<file path="src/rtl/parity_check_arbiter_pkg.sv">
// Shared definitions for the parity-check arbiter: parity mode constants, output-slot
// state type and elaboration-time helpers.
package parity_check_arbiter_pkg;

  localparam int unsigned PARITY_EVEN = 0;
  localparam int unsigned PARITY_ODD  = 1;

  typedef enum logic {
    StEmpty = 1'b0,
    StFull  = 1'b1
  } slot_state_e;

  // Ceiling log2; clog2(1) = 0.
  function automatic int unsigned clog2(input int unsigned value);
    int unsigned result;
    result = 0;
    for (int unsigned v = value - 1; v > 0; v = v >> 1) begin
      result++;
    end
    return result;
  endfunction

  // Bit XORed into the data/pbit reduction so that a correct word yields error = 0.
  function automatic logic parity_mode_bit(input int unsigned mode);
    return (mode == PARITY_ODD);
  endfunction

endpackage

</file>
<file path="src/rtl/parity_check_arbiter_rr_arbiter.sv">
// Combinational round-robin arbiter: grants the first requester found searching upward
// from i_last_grant + 1, wrapping; the grant is one-hot or zero.
module parity_check_arbiter_rr_arbiter #(
  parameter int unsigned NUM_REQ = 4,
  parameter int unsigned ID_W    = 2
) (
  input  logic [NUM_REQ-1:0] i_req,
  input  logic [ID_W-1:0]    i_last_grant,
  input  logic               i_enable,
  output logic [NUM_REQ-1:0] o_grant
);

  logic w_found;

  // Two passes: indices above the last grant first, then wrap to the low indices.
  always_comb begin
    o_grant = '0;
    w_found = 1'b0;
    if (i_enable) begin
      for (int i = 0; i < int'(NUM_REQ); i++) begin
        if (!w_found && i_req[i] && (i > int'(i_last_grant))) begin
          o_grant[i] = 1'b1;
          w_found    = 1'b1;
        end
      end
      for (int i = 0; i < int'(NUM_REQ); i++) begin
        if (!w_found && i_req[i]) begin
          o_grant[i] = 1'b1;
          w_found    = 1'b1;
        end
      end
    end
  end

endmodule

</file>
<file path="src/rtl/parity_check_arbiter.sv">
// Shares one even-parity checker among NUM_REQ requesters through a round-robin arbiter,
// holding each result in a single-entry output slot and counting parity errors.
module parity_check_arbiter
  import parity_check_arbiter_pkg::*;
#(
  parameter int unsigned NUM_REQ = 4,
  parameter int unsigned DATA_W  = 4,
  parameter int unsigned CNT_W   = 8,
  parameter int unsigned ID_W    = 2
) (
  input  logic                        clk,
  input  logic                        rst_n,
  input  logic [NUM_REQ-1:0]          req_valid,
  output logic [NUM_REQ-1:0]          req_ready,
  input  logic [NUM_REQ*DATA_W-1:0]   req_data,
  input  logic [NUM_REQ-1:0]          req_pbit,
  output logic                        res_valid,
  input  logic                        res_ready,
  output logic [ID_W-1:0]             res_id,
  output logic [DATA_W-1:0]           res_data,
  output logic                        res_pbit,
  output logic                        res_error,
  input  logic                        clear_count,
  output logic [CNT_W-1:0]            err_count
);

  localparam logic ParityMode = parity_mode_bit(PARITY_EVEN);

  if (ID_W != clog2(NUM_REQ)) begin : g_bad_id_w
    $error("ID_W must equal clog2(NUM_REQ)");
  end
  if ((NUM_REQ < 2) || (NUM_REQ > 8)) begin : g_bad_num_req
    $error("NUM_REQ must be in 2..8");
  end

  slot_state_e       r_state;
  slot_state_e       w_state_next;
  logic [ID_W-1:0]   r_last_grant;
  logic [ID_W-1:0]   r_id;
  logic [DATA_W-1:0] r_data;
  logic              r_pbit;
  logic              r_error;
  logic [CNT_W-1:0]  r_count;
  logic [CNT_W-1:0]  w_count_next;

  logic               w_slot_free;
  logic [NUM_REQ-1:0] w_grant;
  logic               w_xfer;
  logic               w_err_evt;
  logic [ID_W-1:0]    w_sel_id;
  logic [DATA_W-1:0]  w_sel_data;
  logic               w_sel_pbit;
  logic               w_sel_error;

  // A full slot that is being drained this cycle can be refilled in the same cycle.
  assign w_slot_free = (r_state == StEmpty) || res_ready;

  parity_check_arbiter_rr_arbiter #(
    .NUM_REQ (NUM_REQ),
    .ID_W    (ID_W)
  ) u_rr_arbiter (
    .i_req        (req_valid),
    .i_last_grant (r_last_grant),
    .i_enable     (w_slot_free),
    .o_grant      (w_grant)
  );

  assign req_ready = w_grant;
  assign w_xfer    = |(req_valid & w_grant);

  always_comb begin
    w_sel_id   = '0;
    w_sel_data = '0;
    w_sel_pbit = 1'b0;
    for (int unsigned i = 0; i < NUM_REQ; i++) begin
      if (w_grant[i]) begin
        w_sel_id   = ID_W'(i);
        w_sel_data = req_data[i*DATA_W +: DATA_W];
        w_sel_pbit = req_pbit[i];
      end
    end
  end

  assign w_sel_error = (^w_sel_data) ^ w_sel_pbit ^ ParityMode;
  assign w_err_evt   = w_xfer && w_sel_error;

  always_comb begin
    w_state_next = r_state;
    case (r_state)
      StEmpty: if (w_xfer) w_state_next = StFull;
      StFull:  if (res_ready && !w_xfer) w_state_next = StEmpty;
      default: w_state_next = StEmpty;
    endcase
  end

  // A clear that coincides with an erroring transfer keeps that event as a count of one.
  always_comb begin
    w_count_next = r_count;
    if (clear_count) begin
      w_count_next = CNT_W'(w_err_evt);
    end else if (w_err_evt && (r_count != '1)) begin
      w_count_next = r_count + CNT_W'(1);
    end
  end

  always_ff @(posedge clk) begin
    if (!rst_n) begin
      r_state      <= StEmpty;
      r_last_grant <= ID_W'(NUM_REQ - 1);
      r_id         <= '0;
      r_data       <= '0;
      r_pbit       <= 1'b0;
      r_error      <= 1'b0;
      r_count      <= '0;
    end else begin
      r_state <= w_state_next;
      r_count <= w_count_next;
      if (w_xfer) begin
        r_id         <= w_sel_id;
        r_data       <= w_sel_data;
        r_pbit       <= w_sel_pbit;
        r_error      <= w_sel_error;
        r_last_grant <= w_sel_id;
      end
    end
  end

  assign res_valid = (r_state == StFull);
  assign res_id    = r_id;
  assign res_data  = r_data;
  assign res_pbit  = r_pbit;
  assign res_error = r_error;
  assign err_count = r_count;

endmodule

</file>
<file path="config.mk">
export PLATFORM = ihp-sg13g2
export DESIGN_NAME = parity_check_arbiter
export DESIGN_NICKNAME = d
export VERILOG_FILES = /design/src/rtl/parity_check_arbiter_pkg.sv /design/src/rtl/parity_check_arbiter_rr_arbiter.sv /design/src/rtl/parity_check_arbiter.sv
export SDC_FILE = /design/constraint.sdc
export NUM_CORES = 1
export LEC_CHECK = 0
export BUFFER_PORTS_ARGS = -buffer_cell sg13g2_buf_1
export CAP_MARGIN = 20
export CORE_ASPECT_RATIO = 0.9
export CORE_UTILIZATION = 36
export CTS_BUF_LIST = sg13g2_buf_2 sg13g2_buf_4 sg13g2_buf_8
export DETAILED_ROUTE_END_ITERATION = 10
export HOLD_SLACK_MARGIN = 0.05
export PLACE_DENSITY = 0.56
export RECOVER_POWER = 50
export SYNTH_ARGS = -nofsm -noshare
export SYNTH_HDL_FRONTEND = slang
export SYNTH_SLANG_ARGS = --single-unit
</file>
<file path="constraint.sdc">
create_clock -name clk -period 1.8 [get_ports clk]
set_clock_uncertainty 0.15 [all_clocks]
set_input_delay 0.09 -clock clk [delete_from_list [all_inputs] [get_ports clk]]
set_output_delay 0.09 -clock clk [all_outputs]
set_load 0.005 [all_outputs]
</file>
**Word-level counts from Yosys, hierarchy flattened**

Index checks and enable logic that the tools add are counted.

- Register bits: 19
- Latch bits: 0
- Memory bits (writable): 0
- ROM bits: 0
- Input bits: 28
- Output and inout bits: 21
- Word-level logic and storage cells: 76
- Memories kept: 0

- $add $sub $neg: 1
- $mul: 0
- Div/mod/pow operators: 0
- Order comparisons: 3
- Eq/ne operators: 1
- Shifts and indexed selects: 0
- Muxes and demuxes: 35
- Bitwise logic cells: 4
- Reduce and logical (&&, ||, !) cells: 24

Operators with widths:

| kind | number |
|---|---|
| $mux W1 | 27 |
| $mux W4 | 5 |
| $logic_and A1 B1 Y1 | 12 |
| $add A8 B1 Y8 const B | 1 |
| $ne A8 B8 Y1 const B | 1 |
| $logic_not A1 Y1 | 7 |
| $and A4 B4 Y4 | 1 |
| $gt A2 B2 Y1 const A | 2 |
| $mux W2 | 2 |
| $reduce_or A4 Y1 | 1 |
| $reduce_xor A4 Y1 | 1 |
| $gt A1 B2 Y1 const A | 1 |
| $not A1 Y1 | 2 |
| $pmux W1 S2 | 1 |
| $reduce_bool A2 Y1 | 1 |
| $reduce_or A2 Y1 | 1 |
| $logic_or A1 B1 Y1 | 1 |
| $xor A1 B1 Y1 | 1 |

**Logic depth before layout (Yosys ltp)**

- Depth in word-level cells: 40
- Depth in mapped cells: 11
- Depth with buffers taken out: 8

**Cells and area by module**

Synthesis repeated with hierarchy kept, for this count alone.

- Cells, all modules: 173
- Area, all modules: 2460.1 µm²

Modules (own cells, without submodules):

| module | times used | cells each | area each (µm²) | seq. area each (µm²) |
|---|---|---|---|---|
| parity_check_arbiter | 1 | 150 | 2251.4 | 930.8 |
| parity_check_arbiter_rr_arbiter | 1 | 23 | 208.7 | 0.0 |

**Least setup slack after synthesis**

No wires, ideal clock.

- Path type: flip-flop to flip-flop
- Start point: register r_state (netlist: res_valid)
- End point: register r_count[0] (netlist: err_count[0])
- Setup time: 0.122 ns
- Data arrival time: 1.408 ns
- Data required time: 1.528 ns
- Path slack: 0.121 ns
- Stages on the path, launching flop included: 11
- Buffers on the path: 2
- Period minus slack after synthesis: 1.679 ns
- Cell sequence: dfrbpq_1 nand2b_1 buf_2 and2_1 and4_1 nand3b_1 xor2_1 xnor2_1 buf_4 xor2_1 mux2_1

- Cells in the longest elaborated chain, start to end: 12
- Elaborated cells between the ends (all ways): 19
- Classes of those cells: mux: 10; bitwise: 3; reduce/logical: 6

Ends and longest elaborated chain:

| what | line | text |
|---|---|---|
| start, declared | parity_check_arbiter.sv:36 | `slot_state_e r_state;` |
| start signal, assigned | parity_check_arbiter.sv:108 | `r_state <= StEmpty;` |
| start signal, assigned | parity_check_arbiter.sv:116 | `r_state <= w_state_next;` |
| $not A1 Y1 * | n/a |  |
| $logic_or A1 B1 Y1 * | parity_check_arbiter.sv:56 | `assign w_slot_free = (r_state == StEmpty) \|\| res_ready;` |
| $mux W4 * | parity_check_arbiter_rr_arbiter.sv:19 | `if (i_enable) begin` |
| $mux W4 (4 in a row) | parity_check_arbiter.sv:76 | `if (w_grant[i]) begin` |
| $reduce_xor A4 Y1 | parity_check_arbiter.sv:84 | `assign w_sel_error = (^w_sel_data) ^ w_sel_pbit ^ ParityMode;` |
| $xor A1 B1 Y1 | parity_check_arbiter.sv:84 |  |
| $logic_and A1 B1 Y1 * | parity_check_arbiter.sv:85 | `assign w_err_evt = w_xfer && w_sel_error;` |
| $logic_and A1 B1 Y1 | parity_check_arbiter.sv:101 | `end else if (w_err_evt && (r_count != '1)) begin` |
| $reduce_bool A2 Y1 (no source line) | n/a |  |
| end signal, assigned | parity_check_arbiter.sv:117 | `r_count <= w_count_next;` |
| end, declared | parity_check_arbiter.sv:43 | `logic [CNT_W-1:0] r_count;` |

Mark *: on every way between the ends. The rest lies on a longest branch, timed or not.
A chain may end at the register's enable or synchronous reset.

**Worst setup path in the final report**

- Start point: register r_last_grant[1]
- End point: register r_count[2] (netlist: err_count[2])

- Cells in the longest elaborated chain, start to end: 35
- Elaborated cells between the ends (all ways): 51
- Classes of those cells: order compare: 3; mux: 27; bitwise: 2; reduce/logical: 19

Ends and longest elaborated chain:

| what | line | text |
|---|---|---|
| start, declared | parity_check_arbiter.sv:38 | `logic [ID_W-1:0] r_last_grant;` |
| start signal, assigned | parity_check_arbiter.sv:109 | `r_last_grant <= ID_W'(NUM_REQ - 1);` |
| start signal, assigned | parity_check_arbiter.sv:123 | `r_last_grant <= w_sel_id;` |
| $gt A1 B2 Y1 | parity_check_arbiter_rr_arbiter.sv:21 | `if (!w_found && i_req[i] && (i > int'(i_last_grant))) begin` |
| $logic_and A1 B1 Y1 | parity_check_arbiter_rr_arbiter.sv:21 |  |
| $mux W1 | parity_check_arbiter_rr_arbiter.sv:21 |  |
| $mux W1 | parity_check_arbiter_rr_arbiter.sv:19 |  |
| $logic_not A1 Y1 | parity_check_arbiter_rr_arbiter.sv:21 |  |
| $logic_and A1 B1 Y1 (2 in a row) | parity_check_arbiter_rr_arbiter.sv:21 |  |
| $mux W1 | parity_check_arbiter_rr_arbiter.sv:21 |  |
| $mux W1 | parity_check_arbiter_rr_arbiter.sv:19 |  |
| [... 18 more ...] | n/a |  |
| $logic_and A1 B1 Y1 | parity_check_arbiter_rr_arbiter.sv:27 | `if (!w_found && i_req[i]) begin` |
| $mux W1 | parity_check_arbiter_rr_arbiter.sv:27 |  |
| $mux W4 * | parity_check_arbiter_rr_arbiter.sv:19 |  |
| $mux W4 | parity_check_arbiter.sv:76 |  |
| $reduce_xor A4 Y1 | parity_check_arbiter.sv:84 |  |
| $xor A1 B1 Y1 | parity_check_arbiter.sv:84 |  |
| $logic_and A1 B1 Y1 * | parity_check_arbiter.sv:85 |  |
| $logic_and A1 B1 Y1 * | parity_check_arbiter.sv:101 |  |

Mark *: on every way between the ends. The rest lies on a longest branch, timed or not. The select of a mux whose other input is x is not followed.

==> flow_summary.ini <==
[placed_design]
io_buffers = 48
place_area_sq_um = 3170
dp_slack_ns = 0.00441
dp_hpwl_microns = 4920
globalplace.congestion = 0.541

[synth]
yosys-top-cells-count = nor2_1, dfrbpq_1, mux2_1, nand2_1, and4_1
synthXorXnorAreaFrac_pct = 2.25
ys_seq_elements = 19
synth_area_sq_um = 2590
synth_cells = 172
synth_comb_area_leader = simple AND/OR/NAND/NOR gates
yosysWarningCount = 1
synth-compound-area-share_pct = 11.2
muxShareOfSynthArea_pct = 8.42
synth_top_area_share_pct = 36.0
syn_area_per_cell_sq_um = 15.0
synth_most_common_cell = nor2_1
synth.area.top_cells = dfrbpq_1, mux2_1, and4_1
synth_flop_cell = dfrbpq_1
synth-simple-area-share_pct = 36.0
synth-seq-area-share_pct = 36.0
yosys.area.top_type = dfrbpq_1
ys_types = 29

[routing]
remaining_drc_errors = 0
drt_first_pass_iters = 4
viasPerCell = 5.51
vias = 1505
drtAntennaViolNets = 0
wire_per_inst_microns = 22.0
drtIter0Drc = 50
wirelength_microns = 6020

[die]
std_cell_rows = 20
initial_core_util_pct = 38.5
die_y_microns = 115
core-area_sq_um = 6710
die_area_sq_um = 14300
taps = 0
die_w_microns = 124
io_pins = 49

[cells_and_area]
design_area_sq_um = 3360
diodes = 0
layout-drive-gt1-share_pct = 9.16
final_nets = 302
areaGrowthSynthToFinish_pct = 29.9
final_core_util_pct = 50.0

[global_routing]
grt_pass1_vias = 1513
grt_pass1_wl_microns = 9360
busiest_layer = Metal2
antenna_found_initial = 0
grt_max_degree = 9
grt_remaining_overflow = 0
use_metal3_pct = 10.1
grt.total_usage_pct = 5.74
metal4_usage_pct = 0
use_metal2_pct = 13.2

[sta]
drv_fanout = 0
finalCriticalPeriod_ns = 1.75
period_share_pct = 97.5
hold_viol_final = 0
rsz0062_at_grt = yes
hold_slack_ns = 0.0940
max_freq_mhz = 570
worstMarginPinSlew_ns = 0.224
relSlewSlack_pct = 91.0
slew_violations = 0
final.setup.worst_slack_ns = 0.0455
tns_ns = 0
setup_viol_count_final = 0

[clock_network]
cts_tree = built
cts_sinks = 19
cts_max_path_buffers = 2
insertion_delay_ns = 0.19
path_clk_slew_ns = 0.05
cts_made_buffers = 5
cts_root_buf = buf_4
htree_levels = 2

[pwr]
irDropWorstVdd_mv = 3.97
p_leak_nw = 216
p_per_area_nw_per_um2 = 436

[worst_setup_path]
path_class = reg2reg
ff2ff_path_depth = 11
worst_ep_required_time_ns = 1.73
cp_max_fo = 7
endpoint_kind = register
critPathArrivalTime_ns = 1.68
critPathLaunchType = register

[worst_hold_path]
hp-class = in2reg
worstHoldPathCells = 5

[run]
cap_violations = 0

[status]
status = completed
## routing by layer
metal   wire length, microns  share of wire (%)
Metal4                    85                1.4
Metal5                     0                  0
Metal3                  2900                 48
Metal2                  3030                 50
## metrics by stage
step | power, mW | std cells
2_1_floorplan | 1.05 | 190
4_1_cts | 1.43 | 266
3_3_place_gp | 1.21 | 259
5_1_grt | 1.56 | 273
3_5_place_dp | 1.21 | 259
6_report | 1.46 | 273
## critical path: stages (launching register included)
cell and delay (ns):
dfrbpq_2 0.22, buf_1 0.09, o21ai_1 0.05, buf_2 0.10, and4_1 0.10, a22oi_1 0.09, nand3b_1 0.15, xor2_1 0.18
buf_2 0.15, nor2b_1 0.11, mux2_1 0.11, mux2_1 0.15
## power by group
group,total (mW),internal [mW],switching (mW)
clock network,0.209,0.104,0.105
registers,0.683,0.650,0.0327
logic,0.571,0.303,0.268
total,1.46,1.06,0.406
## layout make-up
| cell class | instances | area (sq um) |
|---|---|---|
| Clock inverter | 1 | 5.44 |
| Multi-Input combinational cell | 139 | 1530 |
| Fill cell | 438 | 3350 |
| Clock buffer | 5 | 72.6 |
| Sequential cell | 19 | 934 |
| Timing Repair Buffer | 84 | 650 |
| Tie cell | 19 | 138 |
| Inverter | 6 | 32.7 |
## flip-flops by register name, indices dropped and copies added, names as in the netlist
register	cells
r_last_grant	2
res_valid	1
res_id	2
res_pbit	1
err_count	8
res_data	4
res_error	1
## path summary, 6_finish.rpt
kind	startpoint	endpoint	slack, ns
worst max-delay path	r_last_grant[1]	err_count[2]	0.05
worst min-delay path	req_data[2]	res_data[2]	0.09
worst max register to register	r_last_grant[1]	err_count[2]	0.05
worst min register to register	res_id[1]	res_id[1]	0.16
## kinds of logic after synthesis
logic type | count (synthesis)
flops | 19
simple gates | 95
other cells | 1
compound gates | 28
xor+xnor | 4
mux | 12
buf+inv | 13
## what timing repair did
action | 4_1_cts | 5_1_grt
setup endpoints to repair | 3 | 9
gates resized for setup | 1 | 10
setup buffers | 0 | 7
pin swaps | 1 | 15
hold buffers | 1 | 0
hold endpoints to repair | 3 | 0
## layout by cell type, fill, tap and decap left out, drive strengths merged, types with 9 or more instances in the layout
cell type,instances
buf,88
nor2,20
tiehi,19
dfrbpq,19
nand2,12
mux2,12
and4,11
and2,10
nand3,9
a21oi,9
nor2b,9
(Power assumes the default switching activity.)
